### config.mk
export PLATFORM = asap7
export DESIGN_NAME = int_logic_fu
export DESIGN_NICKNAME = d
export VERILOG_FILES = /design/src/rtl/int_logic_fu_pkg.sv /design/src/rtl/int_logic_alu.sv /design/src/rtl/int_logic_fu.sv
export SDC_FILE = /design/constraint.sdc
export NUM_CORES = 1
export LEC_CHECK = 0
export BUFFER_PORTS_ARGS = -buffer_cell BUFx2_ASAP7_75t_R
export CAP_MARGIN = 25
export CORE_MARGIN = 1
export CORE_UTILIZATION = 40
export CORNER = TC
export DETAILED_ROUTE_END_ITERATION = 10
export PLACE_DENSITY_LB_ADDON = 0.12
export RECOVER_POWER = 50
export SLEW_MARGIN = 20
export SYNTH_ARGS = -nofsm -noshare
export SYNTH_HDL_FRONTEND = slang
export SYNTH_SLANG_ARGS = --single-unit
### constraint.sdc
# times in ps, capacitances in fF
create_clock -name clk -period 640 [get_ports clk]
set_input_delay 192 -clock clk [delete_from_list [all_inputs] [get_ports clk]]
set_output_delay 192 -clock clk [all_outputs]
set_load 1 [all_outputs]
### src/rtl/int_logic_fu_pkg.sv
// rtl/int_logic_fu_pkg.sv - shared op codes, FSM states and width defaults for integer functional units
// Optional feature macro: INT_FU_SUB_EN (op 11 becomes subtract instead of NOR).
package int_logic_fu_pkg;

    localparam int DW_DEF    = 16;
    localparam int TAG_W_DEF = 3;
    localparam int CNT_W     = 4;

    localparam logic [1:0] OP_AND = 2'b00;
    localparam logic [1:0] OP_OR  = 2'b01;
    localparam logic [1:0] OP_XOR = 2'b10;
`ifdef INT_FU_SUB_EN
    localparam logic [1:0] OP_SUB = 2'b11;
`else
    localparam logic [1:0] OP_NOR = 2'b11;
`endif

    typedef logic [1:0] state_t;

    localparam state_t ST_IDLE = 2'd0;
    localparam state_t ST_READ = 2'd1;
    localparam state_t ST_EXEC = 2'd2;
    localparam state_t ST_WB   = 2'd3;

endpackage

### src/rtl/int_logic_alu.sv
// rtl/int_logic_alu.sv - combinational bitwise logic unit (op 11 is SUB under INT_FU_SUB_EN, else NOR)
module int_logic_alu
    import int_logic_fu_pkg::*;
#(
    parameter int DW = DW_DEF
) (
    input  logic [1:0]    op_i,
    input  logic [DW-1:0] a_i,
    input  logic [DW-1:0] b_i,
    output logic [DW-1:0] result_o
);

    always_comb begin
        result_o = '0;
        case (op_i)
            OP_AND:  result_o = a_i & b_i;
            OP_OR:   result_o = a_i | b_i;
            OP_XOR:  result_o = a_i ^ b_i;
`ifdef INT_FU_SUB_EN
            OP_SUB:  result_o = a_i - b_i;
`else
            OP_NOR:  result_o = ~(a_i | b_i);
`endif
            default: result_o = '0;
        endcase
    end

endmodule

### src/rtl/int_logic_fu.sv
// rtl/int_logic_fu.sv - scoreboard integer logic unit: issue, operand read, timed execute, held write-back
// Optional feature macro: INT_FU_SUB_EN (selects subtract for op 11 inside int_logic_alu).
module int_logic_fu
    import int_logic_fu_pkg::*;
#(
    parameter int DW          = DW_DEF,
    parameter int TAG_W       = TAG_W_DEF,
    parameter int EXEC_CYCLES = 1
) (
    input  logic             clk,
    input  logic             rst_n,
    input  logic             issue_valid,
    input  logic [1:0]       issue_op,
    input  logic [TAG_W-1:0] issue_dest,
    output logic             issue_ready,
    input  logic             opnd_valid,
    input  logic [DW-1:0]    opnd_a,
    input  logic [DW-1:0]    opnd_b,
    output logic             busy,
    output logic             wr_req,
    output logic [TAG_W-1:0] wr_dest,
    output logic [DW-1:0]    wr_data,
    input  logic             wr_grant,
    input  logic             flush
);

    localparam logic [CNT_W-1:0] CNT_LOAD = CNT_W'(EXEC_CYCLES - 1);

    state_t             state_q, state_d;
    logic [1:0]         op_q, op_d;
    logic [TAG_W-1:0]   dest_q, dest_d;
    logic [DW-1:0]      a_q, a_d;
    logic [DW-1:0]      b_q, b_d;
    logic [CNT_W-1:0]   cnt_q, cnt_d;
    logic [DW-1:0]      data_q, data_d;
    logic [DW-1:0]      alu_result;

    int_logic_alu #(.DW(DW)) u_alu (
        .op_i     (op_q),
        .a_i      (a_q),
        .b_i      (b_q),
        .result_o (alu_result)
    );

    // flush overrides every other input; inputs outside their state are ignored
    always_comb begin
        state_d = state_q;
        op_d    = op_q;
        dest_d  = dest_q;
        a_d     = a_q;
        b_d     = b_q;
        cnt_d   = cnt_q;
        data_d  = data_q;
        if (flush) begin
            state_d = ST_IDLE;
        end else begin
            case (state_q)
                ST_IDLE: if (issue_valid) begin
                    op_d    = issue_op;
                    dest_d  = issue_dest;
                    state_d = ST_READ;
                end
                ST_READ: if (opnd_valid) begin
                    a_d     = opnd_a;
                    b_d     = opnd_b;
                    cnt_d   = CNT_LOAD;
                    state_d = ST_EXEC;
                end
                ST_EXEC: if (cnt_q == '0) begin
                    data_d  = alu_result;
                    state_d = ST_WB;
                end else begin
                    cnt_d   = cnt_q - CNT_W'(1);
                end
                ST_WB: if (wr_grant) begin
                    state_d = ST_IDLE;
                end
                default: state_d = ST_IDLE;
            endcase
        end
    end

    always_ff @(posedge clk or negedge rst_n) begin
        if (!rst_n) begin
            state_q <= ST_IDLE;
            op_q    <= '0;
            dest_q  <= '0;
            a_q     <= '0;
            b_q     <= '0;
            cnt_q   <= '0;
            data_q  <= '0;
        end else begin
            state_q <= state_d;
            op_q    <= op_d;
            dest_q  <= dest_d;
            a_q     <= a_d;
            b_q     <= b_d;
            cnt_q   <= cnt_d;
            data_q  <= data_d;
        end
    end

    assign issue_ready = (state_q == ST_IDLE);
    assign busy        = (state_q != ST_IDLE);
    assign wr_req      = (state_q == ST_WB);
    assign wr_dest     = dest_q;
    assign wr_data     = data_q;

endmodule
# After elaboration in Yosys (flattened, before gate mapping)
# Cells that the tools add are included.
[totals]
elab_cells = 45
reg_bits = 59
in_bits = 43
output_inout_bits = 22
[op_classes]
bitwise = 5
eq_ne = 12
n_reduce_logical = 10
muxes = 10
addsub = 1
[op_table]
columns = ["op", "count"]
rows = [
  ["$pmux W16 S4", 1],
  ["$and A16 B16 Y16", 1],
  ["$not A16 Y16", 1],
  ["$or A16 B16 Y16", 1],
  ["$xor A16 B16 Y16", 1],
  ["$mux W2", 5],
  ["$reduce_and A3 Y1", 3],
  ["$eq A2 B2 Y1 const B", 4],
  ["$mux W4", 2],
  ["$pmux W2 S4", 1],
  ["$pmux W4 S2", 1],
  ["$reduce_and A4 Y1", 2],
  ["$ne A3 B3 Y1 const B", 2],
  ["$eq A2 B1 Y1 const B", 2],
  ["$logic_not A2 Y1", 2],
  ["$logic_not A4 Y1", 1],
  ["$ne A2 B2 Y1 const B", 2],
  ["$reduce_bool A2 Y1", 2],
  ["$sub A4 B1 Y4 const B", 1],
  ["$ne A3 B1 Y1 const B", 1],
  ["$ne A3 B2 Y1 const B", 1],
  ["$not A1 Y1", 1],
]

# Longest topological paths before layout
# Gate-level depths: netlist of run 1.
[depth]
ltp_word = 4
mapped_depth = 7
mapped_depth_nobuf = 4

# Hierarchy
# From an unflattened synthesis of run 1, not the netlist that was laid out.
[hier_totals]
cells_unflattened = 375
hier_area_um2 = 52.007
[modules_own_cells]
columns = ["module", "instances", "cells_each", "seq_area_each_um2", "area_per_inst_um2"]
rows = [
  ["int_logic_fu", 1, 271, 22.366, 39.774],
  ["int_logic_alu", 1, 104, 0.000, 12.233],
]

# Worst setup path after synthesis of run 1
# No wires, ideal clock.
[synth_timing]
kind = "input -> register"
start = "in flush"
end = "reg a_q[10]"
path_stages = 5
t_arrival_ps = 332.8
path_buffers = 2
path_slack_ps = 287.9
setup_ps = 19.2
required_time_ps = 620.8
cell_sequence = "INVx1 AND4x1 BUFx3 BUFx2 AO21x1"
[synth_via]
elab_chain_len = 2
[synth_rtl]
columns = ["item", "line", "text"]
rows = [
  ["start: declaration", "int_logic_fu.sv:24", "input logic flush"],
  ["$not A1 Y1 (no source line)", "n/a", ""],
  ["$reduce_and A3 Y1 (no source line)", "n/a", ""],
  ["end signal: assignment", "int_logic_fu.sv:88", "a_q <= '0;"],
  ["end signal: assignment", "int_logic_fu.sv:96", "a_q <= a_d;"],
  ["end: declaration", "int_logic_fu.sv:32", "logic [DW-1:0] a_q, a_d;"],
]
# Every way passes these cells.
# A chain may end at the register's enable or synchronous reset.

# Worst setup path in the final report of run 1
[layout_timing]
start = "reg state_q[1]"
end = "out issue_ready"
[layout_via]
elab_chain_len = 1
[layout_rtl]
columns = ["item", "line", "text"]
rows = [
  ["start: declaration", "int_logic_fu.sv:29", "state_t state_q, state_d;"],
  ["start signal: assignment", "int_logic_fu.sv:93", "state_q <= state_d;"],
  ["$logic_not A2 Y1", "int_logic_fu.sv:103", "assign issue_ready = (state_q == ST_IDLE);"],
  ["end: declaration", "int_logic_fu.sv:15", "output logic issue_ready,"],
]
# Every way passes these cells.

==> results by group, run 1 <==
Outcome
  – Status: finished, final reports clean

Placement
  – I/O Buffers: 64
  – DP HPWL: 642 um
  – Final RePlAce weighted congestion: 0.537

Drt
  – Remaining antenna violation count: 0
  – Total wire length: 892 um
  – DR iter-0 viols: 113
  – DRC violations left: 0
  – Routed len/inst: 1.72 um
  – Drt pass-1 iters: 3
  – Routed vias: 3243
  – Via/cell ratio: 6.25

Worst setup path
  – Worst path buffer plus inverter count: 2
  – Max Fanout on Critical Path: 16
  – CP endpoint kind: output port
  – Critical-path cell list: NAND2x1 > INVx1 > BUFx2
  – CP required: approximately 450 ps
  – Data arrival time of the worst path: 246 ps
  – Largest delay contributor family on the critical path: flip-flops
  – Crit Path Class: reg2out
  – CP Launch Type: flop
  – CP max stage cell: DFFASRHQNx1
  – CP peak stage delay: 112 ps

CTS
  – Root buf cell: BUFx4
  – Clock edge transition at the registers on the reported setup and hold paths: a little under 20 ps
  – Post-cts gate resize count: 0
  – Clk buf depth: 2
  – CTS Hold Bufs: 0
  – CTS buffer count: 9
  – Htree depth: 3
  – Clk sinks: 59
  – Clock Latency Late Sink: approximately 60 ps
  – # Post-CTS Setup Buffers: 0
  – CTS tree: done

Floorplanning
  – Die Ht: 13.1 um
  – Die area: 171 um2
  – Initial Util: between 40 and 50%
  – Die width: between 10 and 15 um
  – IO Pins: 65
  – Core area: 119 um2
  – FP Rows: 40

GRT
  – GRT overflow: 0
  – Vias in the first global route: about 3000
  – First-pass GRT wire length: 1470 um
  – Largest net degree at the start of global routing: 39
  – All-layer global routing usage: 6.87%

Cells and area
  – # fillers: 638
  – Layout area overhead: 19.2%
  – Layout cell share with drive strength beyond 1: 28.7%
  – Nets: 477
  – Register area: 22.4 um2
  – # diodes: 0
  – Multi-input gate area: 22.6 um2

Logic synthesis
  – Mean Syn Cell Area: 0.153 um2
  – FF+latch count, synth: 59
  – Top cells by count, synth: DFFASRHQNx1 (59), AO21x1 (57), NOR2x1 (38)
  – Sequential area share after synthesis: 45.7%
  – Distinct cells, synth: 30
  – Warnings, synthesis: 1
  – Cells after Synth: 319
  – Async SR Flop Fraction: 100%
  – Cell taking the most area after synthesis: DFFASRHQNx1
  – Most common cell in the synthesized netlist: DFFASRHQNx1
  – Synth top area share: 45.7%
  – Post-Syn Area: 48.9 um2
  – Top post-synthesis cells by area: DFFASRHQNx1 (46%), AO21x1 (10%), NOR2x1 (6.8%)
  – Dominant synthesized flop cell: DFFASRHQNx1

Power
  – LEAKAGE: 0.0353 uW
  – Power after layout: 533 uW
  – Power per cell area: 9140 nW/um2
  – VDD IR max: 3190 uV

Timing
  – Slew HR: 32.0%
  – Max-slew violation count: 0
  – Tcrit/Tclk final: 68.5%
  – Worst slew pin tran: 217 ps
  – Clock period minus worst slack: 438 ps
  – Fmax: 2.28 GHz
  – Setup-failing EPs final: 0
  – RSZ-0062 raised after global routing: no
  – Clock Skews: 3.64 ps
  – Hold Fails Final Rpt: 0
  – Setup tns final: 0 ps

Flow run
  – Max-cap viol count: 0

Min path
  – Hold crit path type: reg2reg
[path summary, 6_finish.rpt]
check / cells after the start / startpoint / slack [ps] / to
max reg2reg: 4 / state_q[1]$_DFFE_PN0P_ / 282 / wr_data[13]$_DFFE_PN0P_
min in group asynchronous: 1 / rst_n / 138 / b_q[5]$_DFFE_PN0P_
max in group asynchronous: 2 / rst_n / 367 / b_q[0]$_DFFE_PN0P_
max: 3 / state_q[1]$_DFFE_PN0P_ / 202 / issue_ready
min: 1 / wr_data[12]$_DFFE_PN0P_ / 56 / wr_data[12]$_DFFE_PN0P_
min reg2reg: 1 / wr_data[12]$_DFFE_PN0P_ / 56 / wr_data[12]$_DFFE_PN0P_
[final cells by class]
cell class	count	area share, %
clock buffer	15	2.85
clock inverter	1	0.125
inverter	31	2.50
multi-input combinational	205	38.8
sequential	59	38.3
tap	80	4.00
tie	59	4.43
timing repair buffer	69	8.92
[sequential cells by signal, summed over array words and instances (netlist names)]
register and count:
wr_dest 3, wr_data 16, a_q 16, b_q 16
op_q 2, state_q 2, cnt_q 4
[power by group]
| group | switching, uW | internal [uW] | leakage, uW | total [uW] |
|---|---|---|---|---|
| clock network | 38.6 | 45.8 | 0.00207 | 84.4 |
| registers | 60.4 | 168 | 0.0100 | 228 |
| logic | 90.9 | 130 | 0.0232 | 220 |
| total | 190 | 343 | 0.0353 | 533 |
[logic make-up after synthesis]
family | count (synthesis) | synth area share (%)
AOI/OAI and AO/OA | 98 | 22.8
xor gates and xnor gates | 16 | 5.24
adders and majority gates | 16 | 4.29
buffers and inverters | 54 | 7.93
DFF | 59 | 45.7
other | 1 | 0.0894
and+or+nand+nor | 75 | 14.0
[cells in the final DEF, fill, tap and decap left out, drive strengths merged, types with 2 or more instances in the layout]
cell type   n
XOR2       16
DFFASRHQN  59
OA21        2
TIEHI      59
OR3         4
AND3       18
OAI21       4
NAND2       5
AOI211     16
OAI22      15
OR5         3
MAJ        16
NOR2       38
AO21       57
OA211       2
INV        32
AND4        5
BUF        84
[metal layers]
layer	track usage, %	vias up	wire length (um)
M5	2.70	0	36
M1	-	1268	-
M6	0	0	0
M7	0	-	0
M2	15.5	1747	355
M4	2.95	52	79
M3	12.9	176	421
[through the flow]
stage | area (um2) | std cells | hold WS [ps] | setup WS (ps) | util [%]
after global routing | 58.3 | 519 | 57.9 | 189 | 49.0
after floorplan | 51.5 | 377 | 55.0 | 288 | -
final | 58.3 | 519 | 56.2 | 202 | 49.0
after CTS | 58.3 | 519 | 57.0 | 199 | 49.0
after global placement | 56.6 | 503 | 57.0 | 188 | 47.6
after detailed placement | 56.6 | 503 | 57.4 | 181 | 47.6
[worst register-to-register path: stages, from the launching register on]
cell         delay (ps)
DFFASRHQNx1         112
INVx1                50
AND4x1              122
OA21x2               56
AOI22x1              11
No activity file was read; power rests on OpenSTA's default activity.
==> inputs of run 2 (changes only) <==
Settings changed: ABC_AREA from default to 1.
Clock period 640 ps to 420 ps, I/O delays scaled along.
==> run 2 against run 1 <==
Against the previous run:
- routed wire length is 6.5% lower
- critical endpoint unchanged
- first-iteration DRC count is 32% lower
- flip-flop and latch count stayed put
- sequential share of layout area is 1.1 points lower
- clock power is 74% higher
==> results by group, run 2 <==
Timing
  – Hold Slack: 70.9 ps
  – Fmax: about 3 GHz
  – Hold Fails Final Rpt: 0
  – Clock period minus worst slack: 340 ps
  – Setup tns final: 0 ps
  – Max-slew violation count: 0
  – Clock Skews: 3.95 ps
  – Slew HR: around 17%
  – RSZ-0062 raised after global routing: no
  – Worst slew pin tran: 267 ps
  – Tcrit/Tclk final: 80.9%
  – Setup-failing EPs final: 0

GRT
  – First-pass GRT wire length: 1390 um
  – Largest net degree at the start of global routing: 65
  – All-layer global routing usage: 6.16%
  – GRT overflow: 0
  – Vias in the first global route: 3055

CTS
  – Clk buf depth: 2
  – Clock edge transition at the registers on the reported setup and hold paths: 21 ps
  – Post-cts gate resize count: 0
  – Root buf cell: BUFx4
  – CTS Hold Bufs: 0
  – Clock Latency Late Sink: ~62 ps
  – Htree depth: 3
  – # Post-CTS Setup Buffers: 0
  – CTS tree: done
  – CTS buffer count: 9
  – Clk sinks: 59

Logic synthesis
  – Mean Syn Cell Area: 0.142 um2
  – Async SR Flop Fraction: between 90% and 100%
  – Top cells by count, synth: NAND2x1 (87), DFFASRHQNx1 (59), NOR2x1 (35), OAI21x1 (35), INVx1 (31)
  – Sequential area share after synthesis: 44.3%
  – Distinct cells, synth: 24
  – Dominant synthesized flop cell: DFFASRHQNx1
  – Cells after Synth: 356
  – Post-Syn Area: 50.5 um2
  – Most common cell in the synthesized netlist: NAND2x1
  – Synth top area share: ~44%
  – FF+latch count, synth: 59
  – Top post-synthesis cells by area: DFFASRHQNx1 (44%), NAND2x1 (15%), OAI21x1 (8.1%)
  – Warnings, synthesis: 1
  – Cell taking the most area after synthesis: DFFASRHQNx1

Drt
  – DR WL M3: 350 um
  – Routed vias: 3222
  – Routed len/inst: 1.48 um
  – Drt pass-1 iters: 2
  – Remaining antenna violation count: 0
  – WL M4: 75 um
  – DR iter-0 viols: 77
  – Wire length on M2: 354 um
  – Total wire length: 834 um
  – DRC violations left: 0
  – Via/cell ratio: about 5.7

Placement
  – I/O Buffers: 64
  – Final RePlAce weighted congestion: 0.506
  – Placed insts: 547
  – DP HPWL: 605 um

Floorplanning
  – IO Pins: 65
  – Die area: 175 um2
  – Die width: 13.2 um
  – Core area: 124 um2
  – Die Ht: about 13 um
  – Initial Util: 40.8%
  – FP Rows: about 40

Worst setup path
  – Worst setup path start: state_q[1]$_DFFE_PN0P_
  – Max Fanout on Critical Path: 5
  – Crit Path Class: reg2out
  – CP Launch Type: flop
  – RR Startpoint: cnt_q[0]$_DFFE_PN0P_
  – Data arrival time of the worst path: 214 ps
  – CP required: 294 ps
  – CP endpoint kind: output port

Cells and area
  – # diodes: 0
  – Commonest non-fill, non-tap cell in the layout: NAND2x1
  – Layout cell share with drive strength beyond 1: 33.3%
  – Most frequent cells in the layout: NAND2x1 (89), BUFx2 (65), DFFASRHQNx1 (59), TIEHIx1 (59), NOR2x1 (36)
  – Non-Filler Instances: ~560
  – Nets: 519
  – Layout area overhead: 18.8%

Outcome
  – Status: finished, final reports clean

Min path
  – Hold crit path type: reg2reg
  – Hold Crit Start: wr_data[10]$_DFFE_PN0P_

Flow run
  – Max-cap viol count: 0

Power
  – Power per cell area: 16100 nW/um2
  – VDD IR max: 6540 uV
  – LEAKAGE: approximately 0.038 uW
  – Power after layout: 965 uW
[run 2: metrics by stage]
stage / util [%] / worst slack, ps / cell area (um2)
floorplan: - / 145 / 53.1
global placement: 47.1 / 90.2 / 58.2
detailed placement: 47.1 / 85.1 / 58.2
CTS: 48.7 / 67.5 / 60.2
global route: 48.5 / 71.3 / 60.1
finish: 48.5 / 80.4 / 60.1
[run 2: layer usage]
layer | GRT usage (%) | part of all wire (%) | vias up
M1 | - | - | 1302
M2 | 14.8 | 42 | 1704
M3 | 10.3 | 42 | 165
M4 | 2.47 | 9.0 | 51
M5 | 3.24 | 6.4 | 0
M6 | 0 | 0 | 0
M7 | 0 | 0 | -
[run 2: final timing paths]
check | to | slack, ps | cells past startpoint
setup / recovery | issue_ready | 80 | 3
hold / removal | wr_data[10]$_DFFE_PN0P_ | 71 | 3
setup reg to reg | wr_data[6]$_DFFE_PN0P_ | 121 | 7
hold reg to reg | wr_data[10]$_DFFE_PN0P_ | 71 | 3
max in group asynchronous | wr_data[11]$_DFFE_PN0P_ | 234 | 2
min in group asynchronous | state_q[0]$_DFFE_PN0P_ | 132 | 2
[run 2: kinds of logic after synthesis]
| group | count (synthesis) | share of synthesized area, % |
|---|---|---|
| adders and majority gates | 16 | 4.15 |
| other | 1 | 0.0866 |
| buffers and inverters | 50 | 7.53 |
| DFF | 59 | 44.3 |
| and+or+nand+nor | 149 | 26.6 |
| AOI/OAI and AO/OA | 81 | 17.3 |
[run 2: report_power, final]
part	switching (uW)	internal, uW
Clock	62.7	83.9
Combinational	239	230
Sequential	78.7	271
Total	380	585
[run 2: worst max-delay path, stage by stage (launching register included)]
cell and delay (ps):
DFFASRHQNx1 83, NAND2x1 29, INVx1 17, BUFx2 23
[run 2: cell type report]
type	count	area, um2
clock buffers	14	1.85
fillers	683	63.7
flip-flops and latches	59	22.4
clock inverters	2	0.160
multi-input cells	246	24.1
tie cells	59	2.58
repair buffers	68	5.06
inverters	33	1.50
well taps	82	2.39
